File: config.mk
export PLATFORM = ihp-sg13g2
export DESIGN_NAME = ext_interrupt_ctrl
export DESIGN_NICKNAME = d
export VERILOG_FILES = /design/src/rtl/ext_interrupt_ctrl.sv
export SDC_FILE = /design/constraint.sdc
export NUM_CORES = 1
export LEC_CHECK = 0
export BUFFER_PORTS_ARGS = -buffer_cell sg13g2_buf_2
export CAP_MARGIN = 20
export CORE_MARGIN = 30
export CORE_UTILIZATION = 45
export CTS_CLUSTER_DIAMETER = 200
export DETAILED_ROUTE_END_ITERATION = 6
export PLACE_DENSITY = 0.95
export SLEW_MARGIN = 10
export SYNTH_ARGS = -nofsm -noshare
export SYNTH_HDL_FRONTEND = slang
export SYNTH_SLANG_ARGS = --single-unit
File: constraint.sdc
create_clock -name Sys_Clock -period 2.03 [get_ports Sys_Clock]
set_input_delay 0.3045 -clock Sys_Clock [delete_from_list [all_inputs] [get_ports Sys_Clock]]
set_output_delay 0.3045 -clock Sys_Clock [all_outputs]
set_load 0.1 [all_outputs]
File: src/rtl/ext_interrupt_ctrl.sv
// ext_interrupt_ctrl
//   Two-source external interrupt controller with a 4-word register window.
//   Each IRQ_In line is synchronised, rising edges latch a pending bit, and
//   masked-in pending sources are offered to the core one at a time through
//   a request/acknowledge pair. Source 0 has priority over source 1.
//
// Parameters
//   BASE_ADDR   word-address bits [29:2] of the register window
//   SYNC_STAGES input synchroniser depth (2..3)
//
// Optional feature
//   EIC_SWTRIG_EN  when defined, word 3 (SWSET) sets pending bits for each
//                  written 1 in [1:0]; when undefined, word 3 is inert.
//
// Ports
//   Sys_Clock   in   sole clock, rising edge
//   Sys_Reset   in   synchronous active-high reset
//   IRQ_In      in   [1:0] asynchronous interrupt lines, rising-edge triggered
//   EIC_IntReq  out  interrupt request to the core
//   EIC_IntId   out  ID of the requested source
//   EIC_IntAck  in   one-cycle acknowledge from the core
//   IO_EnR      in   read strobe
//   IO_EnW      in   write strobe
//   IO_Address  in   [29:0] word address
//   IO_DataW    in   [31:0] write data
//   IO_DataR    out  [31:0] read data, registered, 0 when no read last cycle
//
// Register map (word offset)
//   0 STATUS RO  [1:0] pending, [3:2] synchronised levels, [5:4] FSM state
//   1 MASK   RW  [1:0]
//   2 PCLR   W1C pending bits
//   3 SWSET  W1S pending bits (EIC_SWTRIG_EN only), reads 0
//
// Request/acknowledge handshake: EIC_IntReq acts as "valid" and EIC_IntAck as
// "ready". Once EIC_IntReq rises, it and EIC_IntId stay stable until the
// cycle in which EIC_IntAck is high; the transfer completes on that edge.
// EIC_IntAck outside an active request is ignored.

module ext_interrupt_ctrl #(
  parameter logic [27:0] BASE_ADDR   = 28'h000_0100,
  parameter int          SYNC_STAGES = 2
) (
  input  logic        Sys_Clock,
  input  logic        Sys_Reset,
  input  logic [1:0]  IRQ_In,
  output logic        EIC_IntReq,
  output logic        EIC_IntId,
  input  logic        EIC_IntAck,
  input  logic        IO_EnR,
  input  logic        IO_EnW,
  input  logic [29:0] IO_Address,
  input  logic [31:0] IO_DataW,
  output logic [31:0] IO_DataR
);

  typedef enum logic [1:0] {
    IDLE = 2'b00,
    REQ  = 2'b01,
    GAP  = 2'b10
  } stateType;

  // The synchroniser and edge history both restart from 0 at reset, so edges
  // are only trusted once the chain and the history flop hold real samples.
  // That keeps a line that is already high at reset release from looking
  // like a fresh rising edge.
  localparam logic [2:0] FILL_DONE = 3'(SYNC_STAGES + 1);

  stateType    state;
  logic [1:0]  syncStage [SYNC_STAGES];
  logic [1:0]  syncLvl;
  logic [1:0]  irqPrev;
  logic [2:0]  fillCnt;
  logic        fillDone;
  logic [1:0]  irqEdge;
  logic [1:0]  pend;
  logic [1:0]  pendNext;
  logic [1:0]  mask;
  logic [1:0]  eligible;
  logic        inWindow;
  logic [1:0]  wordSel;
  logic        wrEn;
  logic        rdEn;
  logic [1:0]  pclrBits;
  logic [1:0]  swSetBits;
  logic [1:0]  ackClr;
  logic [31:0] readData;
  logic        unusedDataBits;

  assign syncLvl  = syncStage[SYNC_STAGES-1];
  assign fillDone = (fillCnt == FILL_DONE);
  assign irqEdge  = fillDone ? (syncLvl & ~irqPrev) : 2'b00;

  assign inWindow = (IO_Address[29:2] == BASE_ADDR);
  assign wordSel  = IO_Address[1:0];
  assign wrEn     = IO_EnW & inWindow;
  assign rdEn     = IO_EnR & inWindow;
  assign pclrBits = (wrEn && wordSel == 2'd2) ? IO_DataW[1:0] : 2'b00;

`ifdef EIC_SWTRIG_EN
  assign swSetBits = (wrEn && wordSel == 2'd3) ? IO_DataW[1:0] : 2'b00;
`else
  assign swSetBits = 2'b00;
`endif

  assign unusedDataBits = ^IO_DataW[31:2];

  // Acknowledge clears the source that was actually requested, which may no
  // longer be eligible by then.
  assign ackClr = (state == REQ && EIC_IntAck) ? (EIC_IntId ? 2'b10 : 2'b01) : 2'b00;

  // Set sources win over clear sources on the same bit; an edge on a source
  // that is already pending simply leaves it pending.
  assign pendNext = (pend & ~(pclrBits | ackClr)) | irqEdge | swSetBits;
  assign eligible = pend & mask;

  always_comb begin
    readData = 32'd0;
    case (wordSel)
      2'd0:    readData = {26'd0, state, syncLvl, pend};
      2'd1:    readData = {30'd0, mask};
      default: readData = 32'd0;
    endcase
  end

  // Input synchroniser, edge history and fill tracking.
  always_ff @(posedge Sys_Clock) begin
    if (Sys_Reset) begin
      for (int k = 0; k < SYNC_STAGES; k++) syncStage[k] <= 2'b00;
      irqPrev <= 2'b00;
      fillCnt <= 3'd0;
    end else begin
      syncStage[0] <= IRQ_In;
      for (int k = 1; k < SYNC_STAGES; k++) syncStage[k] <= syncStage[k-1];
      irqPrev <= syncLvl;
      if (!fillDone) fillCnt <= fillCnt + 3'd1;
    end
  end

  // Register file and read port.
  always_ff @(posedge Sys_Clock) begin
    if (Sys_Reset) begin
      pend     <= 2'b00;
      mask     <= 2'b00;
      IO_DataR <= 32'd0;
    end else begin
      pend     <= pendNext;
      if (wrEn && wordSel == 2'd1) mask <= IO_DataW[1:0];
      IO_DataR <= rdEn ? readData : 32'd0;
    end
  end

  // Request FSM with registered request outputs.
  always_ff @(posedge Sys_Clock) begin
    if (Sys_Reset) begin
      state      <= IDLE;
      EIC_IntReq <= 1'b0;
      EIC_IntId  <= 1'b0;
    end else begin
      case (state)
        IDLE: begin
          if (eligible != 2'b00) begin
            state      <= REQ;
            EIC_IntReq <= 1'b1;
            EIC_IntId  <= ~eligible[0];
          end
        end
        REQ: begin
          if (EIC_IntAck) begin
            state      <= GAP;
            EIC_IntReq <= 1'b0;
          end
        end
        GAP: begin
          state <= IDLE;
        end
        default: begin
          state      <= IDLE;
          EIC_IntReq <= 1'b0;
        end
      endcase
    end
  end

endmodule
==> results.toml, run 1 <==
[detailed_routing]
wl_mm = 5.290
first_iter_violations = 89
routedWlPerCell_um = 25.80
viasPerCell = 4.410
drc = 0
vias = 904
dr.pass1.iters = 4
ant_nets = 0

[worst_setup_path]
endpoint_kind = "flip-flop"
arrival_ps = 1280
slowest_stage = "or4_1"
worst_r2r_path_depth = 4
worstPathMaxFanout = 6
crit_family = "simple AND/OR/NAND/NOR gates"
start_kind = "primary input"
crit_buf_inv = 1
required_ps = 2100
criticalPathCategory = "primary input to flip-flop"
r2r_end = "EIC_IntId$_SDFFE_PP0P_"
crit_path_cell_trace = "buf_2 -> nor4_2 -> nand4_1 -> or4_1 -> nor3_2"
reg2reg_setup_slack_ps = 1210
slowest_delay_ps = 380
reg2reg_from = "mask[0]$_SDFFE_PP0P_"

[die]
row_count = 18
start_util_pct = 46.04
ioPinCount = 103
core_mm2 = 0.004670
die_x_um = 129.1
die_area_mm2 = 0.01667
die_height_um = 129.1
nWellTaps = 0

[clock_network]
cts_hold_buf = 0
clockBufferDepth = 2
insertion_delay_ps = 200
cts_sinks = 23
clock-root-buffer = "buf_2"
cts_buffers = 5
ctsResizeCount = 0
clkSlewWorstSetupHoldPaths_ps = 60
cts_tree = "done"
cts_setup_buffers = 0
h-tree-depth = 2

[global_routing]
antenna_found_initial = 0
grt_max_degree = 9
grt_pass1_vias = 984
grt_pass1_wl_mm = 7.344
overflow = 0
grt_usage_pct = 4.513

[logic_synthesis]
synth-simple-area-share_pct = 27.60
syn_area_mm2 = 0.002150
avgSynthCellArea_um2 = 16.17
synth_compound_area_share_pct = 5.230
yosysSeqAreaShare_pct = 52.41
yosys_warnings = 1
synth_cell_types = 24
synth_top_cell_by_area = "dfrbpq_1"
synth_top_area_share_pct = 52.41
synth_comb_area_leader = "simple AND/OR/NAND/NOR gates"
ys_ff_latch = 23
synthMuxAreaShare_pct = 1.688
synthCells = 133
synth_xor_area_share_pct = 0
yosys-top-cells-area = "dfrbpq_1 (52%), buf_1 (9.5%), nor2b_1 (4.6%), nor3_2 (3.0%), nor4_1 (3.0%)"

[place]
dp_hpwl_mm = 4.746
port_buffers = 46
gp_congestion = 0.5304
pre_cts_slack_ps = 610.2

[pwr]
p_per_area_mw_per_mm2 = 327.4
p_leak_nw = 128.5
vdd_ir_drop_max_v = 0.001992

[timing]
rsz0062_at_grt = "false"
worst_pin_slew_ps = 248.7
setup_viol = 0
drv_fanout = 0
fin_crit_sh_pct = 59.89
setup_ws_ps = 814.1
slew_violations = 0
slew-limit-headroom_pct = 90.08
hold_viol = 0
clock.fmax_mhz = 822.5
final.min_clock_period_ps = 1216
finClkSkew_ps = 7.819
setup-tns-final_ps = 0

[cells_and_area]
drive_above_1_share_pct = 28.78
antennaDiodeCount = 0
nNetsFinal = 275
syn2layout_area_growth_pct = 28.19

[hold_path]
hold_end = "syncStage[0][1]$_SDFF_PP0_"
min_path_cells = 2
hold_class = "primary input to flip-flop"
min_from = "IRQ_In[1]"

[outcome]
status = "complete, no violations"

[job]
cap_violations = 0
power by group:
| group | internal, mW | switching, mW |
|---|---|---|
| clock | 0.0506 | 0.0874 |
| sequential | 0.617 | 0.00284 |
| combinational | 0.0254 | 0.119 |
synthesized netlist by cell type, drive strengths merged:
cell,count
o21ai,5
dfrbpq,23
nor4,8
tiehi,1
inv,9
and3,2
or4,2
nand3b,3
nand2,7
nor2b,11
nor2,7
a21oi,5
a22oi,1
buf,29
mux2,2
tielo,1
nand3,4
nand4,4
nor3,7
nand2b,2
kinds of logic (layout without fill, tap and decap cells):
family,after synthesis,in the layout
other,2,49
muxes,2,2
and+or+nand+nor,57,57
DFF,23,23
buffers and inverters,38,63
AOI/OAI and AO/OA,11,11
state kept, by name, indices dropped and copies added, names as in the netlist:
signal	cells
IO_DataR	6
syncStage	4
fillCnt	3
irqPrev	2
mask	2
pend	2
state	2
EIC_IntId	1
EIC_IntReq	1
layout by cell type, fill, tap and decap left out, drive strengths merged:
cell | Yosys | layout
a21oi | 5 | 5
a22oi | 1 | 1
and3 | 2 | 2
buf | 29 | 53
dfrbpq | 23 | 23
inv | 9 | 10
mux2 | 2 | 2
nand2 | 7 | 7
nand2b | 2 | 2
nand3 | 4 | 4
nand3b | 3 | 3
nand4 | 4 | 4
nor2 | 7 | 7
nor2b | 11 | 11
nor3 | 7 | 7
nor4 | 8 | 8
o21ai | 5 | 5
or4 | 2 | 2
tiehi | 1 | 23
tielo | 1 | 26
area by class of cell:
type	count	area (um^2)
clock buffers	5	45.36
clock inverters	1	5.443
fillers	265	1914
inverters	9	48.99
multi-input cells	70	742.1
flip-flops and latches	23	1127
tie cells	49	355.6
repair buffers	48	431.8
routing by layer:
metal | global-route usage [%] | wire length (um)
Metal5 | 0 | 0
Metal4 | 0 | 59
Metal3 | 5.759 | 1819
Metal2 | 13.22 | 3412
worst max path at each step:
stage | startpoint | cells past startpoint | endpoint | slack, ps
floorplan | IO_Address[5] | 4 | mask[0]$_SDFFE_PP0P_ | 880
global placement | IO_Address[5] | 5 | IO_DataR[2]$_SDFF_PP0_ | 670
detailed placement | IO_Address[5] | 5 | IO_DataR[3]$_SDFF_PP0_ | 610
CTS | IO_Address[5] | 5 | IO_DataR[3]$_SDFF_PP0_ | 810
global route | IO_Address[5] | 5 | IO_DataR[3]$_SDFF_PP0_ | 770
finish | IO_Address[5] | 5 | IO_DataR[3]$_SDFF_PP0_ | 810
per-stage QoR:
step	std cells	instance area, um^2	hold slack [ps]	util (%)	power [mW]
after detailed placement	199	2705	251.1	57.93	0.7702
final	205	2756	245.1	59.01	0.9024
after CTS	205	2756	235.4	59.01	0.9034
after floorplan	180	2491	246.4	-	0.7492
after global routing	205	2756	215.9	59.01	0.9300
after global placement	199	2705	247.8	57.93	0.7676
Note: power is estimated with default switching activity, not from simulation.
==> run 2: changes to the inputs <==
Settings changed: CORE_UTILIZATION 45 to 41, PLACE_DENSITY 0.95 to 0.89.
Clock period 2.03 ns to 1.2 ns, I/O delays scaled along.
==> results.toml, run 2 (synthesis gave the netlist of run 1 again) <==
[timing]
hold_viol = 0
slew-limit-headroom_pct = 90.50
drv_fanout = 0
setup_viol = 0
holdWs_ps = 141.9
fin_crit_sh_pct = 83.06
setup-tns-final_ps = 0
final.min_clock_period_ps = 996.8
rsz0062_at_grt = "false"
clock.fmax_mhz = 1003
worst_pin_slew_ps = 238.3
setup_ws_ps = 203.2
finClkSkew_ps = 2.060
slew_violations = 0

[detailed_routing]
first_iter_violations = 47
dr_wl_metal3_mm = 1.737
dr.pass1.iters = 4
drc = 0
wl_metal4_um = 32
ant_nets = 0
viasPerCell = 4.420
vias = 915
drt-metal2-wl_mm = 3.485
wl_mm = 5.255
routedWlPerCell_um = 25.39

[die]
ioPinCount = 103
die_x_um = 132.4
start_util_pct = 41.58
die_height_um = 132.4
core_mm2 = 0.005171
nWellTaps = 0
row_count = 19
die_area_mm2 = 0.01753

[global_routing]
grt_pass1_wl_mm = 7.552
grt_usage_pct = 4.211
overflow = 0
grt_max_degree = 9
grt_pass1_vias = 941
antenna_found_initial = 0

[clock_network]
cts_buffers = 5
cts_setup_buffers = 0
clkSlewWorstSetupHoldPaths_ps = 40
clockBufferDepth = 2
h-tree-depth = 2
cts_hold_buf = 0
clock-root-buffer = "buf_4"
cts_tree = "done"
insertion_delay_ps = 190
cts_sinks = 23
ctsResizeCount = 0

[place]
pre_cts_slack_ps = 5.871
dp_hpwl_mm = 4.742
gp_congestion = 0.5140
port_buffers = 46
detailed_place.area_mm2 = 0.002720

[cells_and_area]
nNetsFinal = 277
drive_above_1_share_pct = 28.50
utilization_pct = 54.11
final_common_cell = "buf_2"
largest_register_ffs = 6
regMostFlops = "IO_DataR"
fin_area_mm2 = 0.002798
antennaDiodeCount = 0
top_regs = "IO_DataR: 6 flops, syncStage: 4 flops, fillCnt: 3 flops"
syn2layout_area_growth_pct = 30.13
final_cell_mix = "buf_2 (46), tielo (26), dfrbpq_1 (23), tiehi (23), nor2b_1 (11)"

[hold_path]
min_path_cells = 2
hold_class = "primary input to flip-flop"

[worst_setup_path]
required_ps = 1250
endpoint_kind = "flip-flop"
start_kind = "primary input"
worst_r2r_path_depth = 4
slowest_stage = "or4_1"
arrival_ps = 1050
criticalPathCategory = "primary input to flip-flop"
slowest_delay_ps = 320
worstPathMaxFanout = 6
crit_path_cell_trace = "buf_2 -> nor4_1 -> nand3b_1 -> or4_1 -> nor3_2"

[job]
cap_violations = 0

[pwr]
p_leak_nw = 157.6
vdd_ir_drop_max_v = 0.002820
p_per_area_mw_per_mm2 = 574.4

[outcome]
status = "complete, no violations"
-- run 2: changes by cell type in the layout (fill, tap and decap cells not counted), sizes merged --
cell,previous run,this run
buf,53,55
-- run 2: cell type report --
type | count | area, um^2
clock buffer | 5 | 72.58
tie | 49 | 355.6
clock inverter | 1 | 5.443
inverter | 9 | 48.99
multi-input combinational | 70 | 742.1
sequential | 23 | 1127
timing repair buffer | 50 | 446.3
fill | 305 | 2373
-- run 2: routing by layer --
layer,GRT usage [%],vias up,part of all wire (%)
Metal1,-,539,-
Metal2,12.56,366,66
Metal3,5.189,10,33
Metal4,0,0,0.61
Metal5,0,-,0
-- run 2: worst max-delay path: cells and delay by family --
family	cells	cell delay, ps
AND/OR/NAND/NOR	4	810
buffers and inverters	1	60
-- run 2: final timing paths --
check | from | end | slack, ps
max | IO_Address[14] | IO_DataR[2]$_SDFF_PP0_ | 200
min | IRQ_In[0] | syncStage[0][0]$_SDFF_PP0_ | 140
max reg2reg | mask[1]$_SDFFE_PP0P_ | EIC_IntId$_SDFFE_PP0P_ | 360
min reg2reg | syncStage[0][0]$_SDFF_PP0_ | syncStage[0][2]$_SDFF_PP0_ | 260
-- run 2: power breakdown --
part | switching (mW) | total (mW) | internal [mW]
logic | 0.201 | 0.244 | 0.0430
clock network | 0.153 | 0.309 | 0.156
registers | 0.00506 | 1.05 | 1.05
-- run 2: metrics by stage --
stage | std cells | total power, mW
floorplan | 180 | 1.267
CTS | 207 | 1.613
global route | 207 | 1.659
detailed placement | 201 | 1.303
global placement | 201 | 1.299
finish | 207 | 1.607
==> run 3: changes to the inputs <==
Settings changed: ABC_AREA set to 1, CORE_UTILIZATION 41 to 43, PLACE_DENSITY 0.89 to 0.9.
Clock period 1.2 ns to 1 ns, I/O delays scaled along.
==> results.toml, run 3 <==
[worst_setup_path]
endpoint_kind = "flip-flop"
start_kind = "flip-flop"
worstPathMaxFanout = 3
arrival_ps = 890
reg2reg_setup_slack_ps = 180
criticalPathCategory = "flip-flop to flip-flop"
required_ps = 1070

[cells_and_area]
n_fill_cell = 304
top_regs = "IO_DataR: 6 flops, syncStage: 4 flops, fillCnt: 3 flops"
antennaDiodeCount = 0
final_cell_mix = "buf_2 (46), nor2_1 (26), tielo (26)"
multi_input_area_um2 = 965.3
drive_above_1_share_pct = 30.95
final_cell_count_no_fill = 252
syn2layout_area_growth_pct = 27.25
nNetsFinal = 322
seq_area_mm2 = 0.001127
final_common_cell = "buf_2"
largest_register_ffs = 6
regMostFlops = "IO_DataR"

[timing]
slew-limit-headroom_pct = 91.28
final.min_clock_period_ps = 816.7
setup_ws_ps = 183.3
worst_pin_slew_ps = 218.6
fin_crit_sh_pct = 81.67
hold_viol = 0
slew_violations = 0
drv_fanout = 0
clock.fmax_mhz = 1224
setup_viol = 0
finClkSkew_ps = 1.556
rsz0062_at_grt = "false"

[clock_network]
cts_sinks = 23
insertion_delay_ps = 190
clock-root-buffer = "buf_4"
ctsResizeCount = 0
cts_buffers = 5
cts_setup_buffers = 0
clkSlewWorstSetupHoldPaths_ps = 40
cts_hold_buf = 0
clockBufferDepth = 2
h-tree-depth = 2
cts_tree = "done"

[logic_synthesis]
synth_ff_type = "dfrbpq_1"
yosysMostFrequentCell = "buf_1"
ys_ff_latch = 23
synth_compound_area_share_pct = 4.299
yosys_warnings = 1
avgSynthCellArea_um2 = 13.51
synth_comb_area_leader = "simple AND/OR/NAND/NOR gates"
synth_top_area_share_pct = 46.87
synth_xor_area_share_pct = 0
yosysSeqAreaShare_pct = 46.87
synth_top_cell_by_area = "dfrbpq_1"
yosys-top-cells-area = "dfrbpq_1 (47%), buf_1 (8.2%), nor2_2 (8.2%), nor2_1 (7.8%), nand2_1 (6.0%)"
synth_cell_types = 21
syn_area_mm2 = 0.002404
synthCells = 178
synthMuxAreaShare_pct = 0
synth-simple-area-share_pct = 35.85
synth.top_cells.by_count = "buf_1 (27), nor2_1 (26), dfrbpq_1 (23)"

[detailed_routing]
vias = 1106
wl_mm = 5.442
wl_metal4_um = 62
dr.pass1.iters = 4
viasPerCell = 4.389
routedWlPerCell_um = 21.60
drt-metal2-wl_mm = 3.100
ant_nets = 0
dr_wl_metal3_mm = 2.279
drc = 0
topRoutingLayerUsed = "Metal4"
first_iter_violations = 41

[pwr]
seq_power_share_pct = 64.2
p_per_area_mw_per_mm2 = 642.5
switching_share_pct = 23.31
vdd_ir_drop_max_v = 0.004950
internal-power_mw = 1.507
p_leak_nw = 154.6
p_sw_mw = 0.4582
combPwrFrac_pct = 16.6
clkPwrFrac_pct = 19.2

[die]
die_height_um = 134.8
core_mm2 = 0.005343
nWellTaps = 0
die_area_mm2 = 0.01816
start_util_pct = 44.99
row_count = 19
ioPinCount = 103
die_x_um = 134.8

[hold_path]
hold_class = "primary input to flip-flop"

[outcome]
status = "complete, no violations"

[place]
dp_hpwl_mm = 4.881
post-place-cells = 246
gp_congestion = 0.5301
port_buffers = 46
pre_cts_slack_ps = -18.20

[job]
cap_violations = 0

[global_routing]
grt_pass1_wl_mm = 8.287
antenna_found_initial = 0
grt_pass1_vias = 1199
overflow = 0
grt_max_degree = 8
grt_usage_pct = 4.345
==> run 3: changes by cell type in the layout (fill, tap and decap cells not counted), moves of 3 or more <==
cell     before  now
inv_1        10   17
nand2_1       7   20
nand2_2       0    7
nor2_1        7   26
nor2_2        0   18
nor2b_1      11    7
nor3_1        3    6
nor3_2        4    0
nor4_1        6    0
==> run 3: per-layer routing <==
metal,GRT usage (%),vias up
Metal1,-,644
Metal3,6.664,28
Metal2,11.23,434
Metal4,0,0
Metal5,0,-
==> run 3: cell type report <==
class                      count  area share (%)
clock buffer                   5           2.372
clock inverter                 1          0.1779
sequential                    23           36.83
timing repair buffer          48           14.12
inverter                      18           3.321
tie                           49           11.63
multi-input combinational    108           31.55
==> run 3: per-stage QoR <==
step | area (um^2) | TNS [ps] | util (%) | hold WS, ps | power, mW
global route | 3059 | 0 | 57.25 | 92.02 | 2.034
finish | 3059 | 0 | 57.25 | 103.8 | 1.966
detailed placement | 2981 | -18.20 | 55.79 | 250.0 | 1.594
CTS | 3059 | 0 | 57.25 | 96.01 | 1.969
floorplan | 2745 | 0 | - | 240.1 | 1.540
global placement | 2981 | 0 | 55.79 | 247.4 | 1.589
==> run 3: kinds of logic (layout without fill, tap and decap cells) <==
kind of cell,after synthesis,after routing
DFF,23,23
buffers and inverters,45,72
AOI/OAI and AO/OA,11,11
and+or+nand+nor,97,97
other,2,49
==> run 3: critical path, cell delays in order (launching register included) <==
cell and delay [ps]:
dfrbpq_1 190, inv_1 50, o21ai_1 130, nand3_1 150
o21ai_1 120, a21oi_1 50
==> run 3: path summary, 6_finish.rpt <==
check                           cells after the start                  startpoint                    endpoint
worst max-delay path                                5        mask[1]$_SDFFE_PP0P_      EIC_IntId$_SDFFE_PP0P_
worst min-delay path                                2                   IRQ_In[1]  syncStage[0][1]$_SDFF_PP0_
worst max register to register                      5        mask[1]$_SDFFE_PP0P_      EIC_IntId$_SDFFE_PP0P_
worst min register to register                      1  syncStage[0][1]$_SDFF_PP0_  syncStage[0][3]$_SDFF_PP0_
==> run 3: power groups by stage <==
stage | clock [mW] | combinational [mW] | sequential, mW
final | 0.377 | 0.326 | 1.26
after global routing | 0.424 | 0.348 | 1.26
after CTS | 0.391 | 0.317 | 1.26
after detailed placement | 0 | 0.317 | 1.28
after global placement | 0 | 0.312 | 1.28
after floorplan | 0 | 0.263 | 1.28
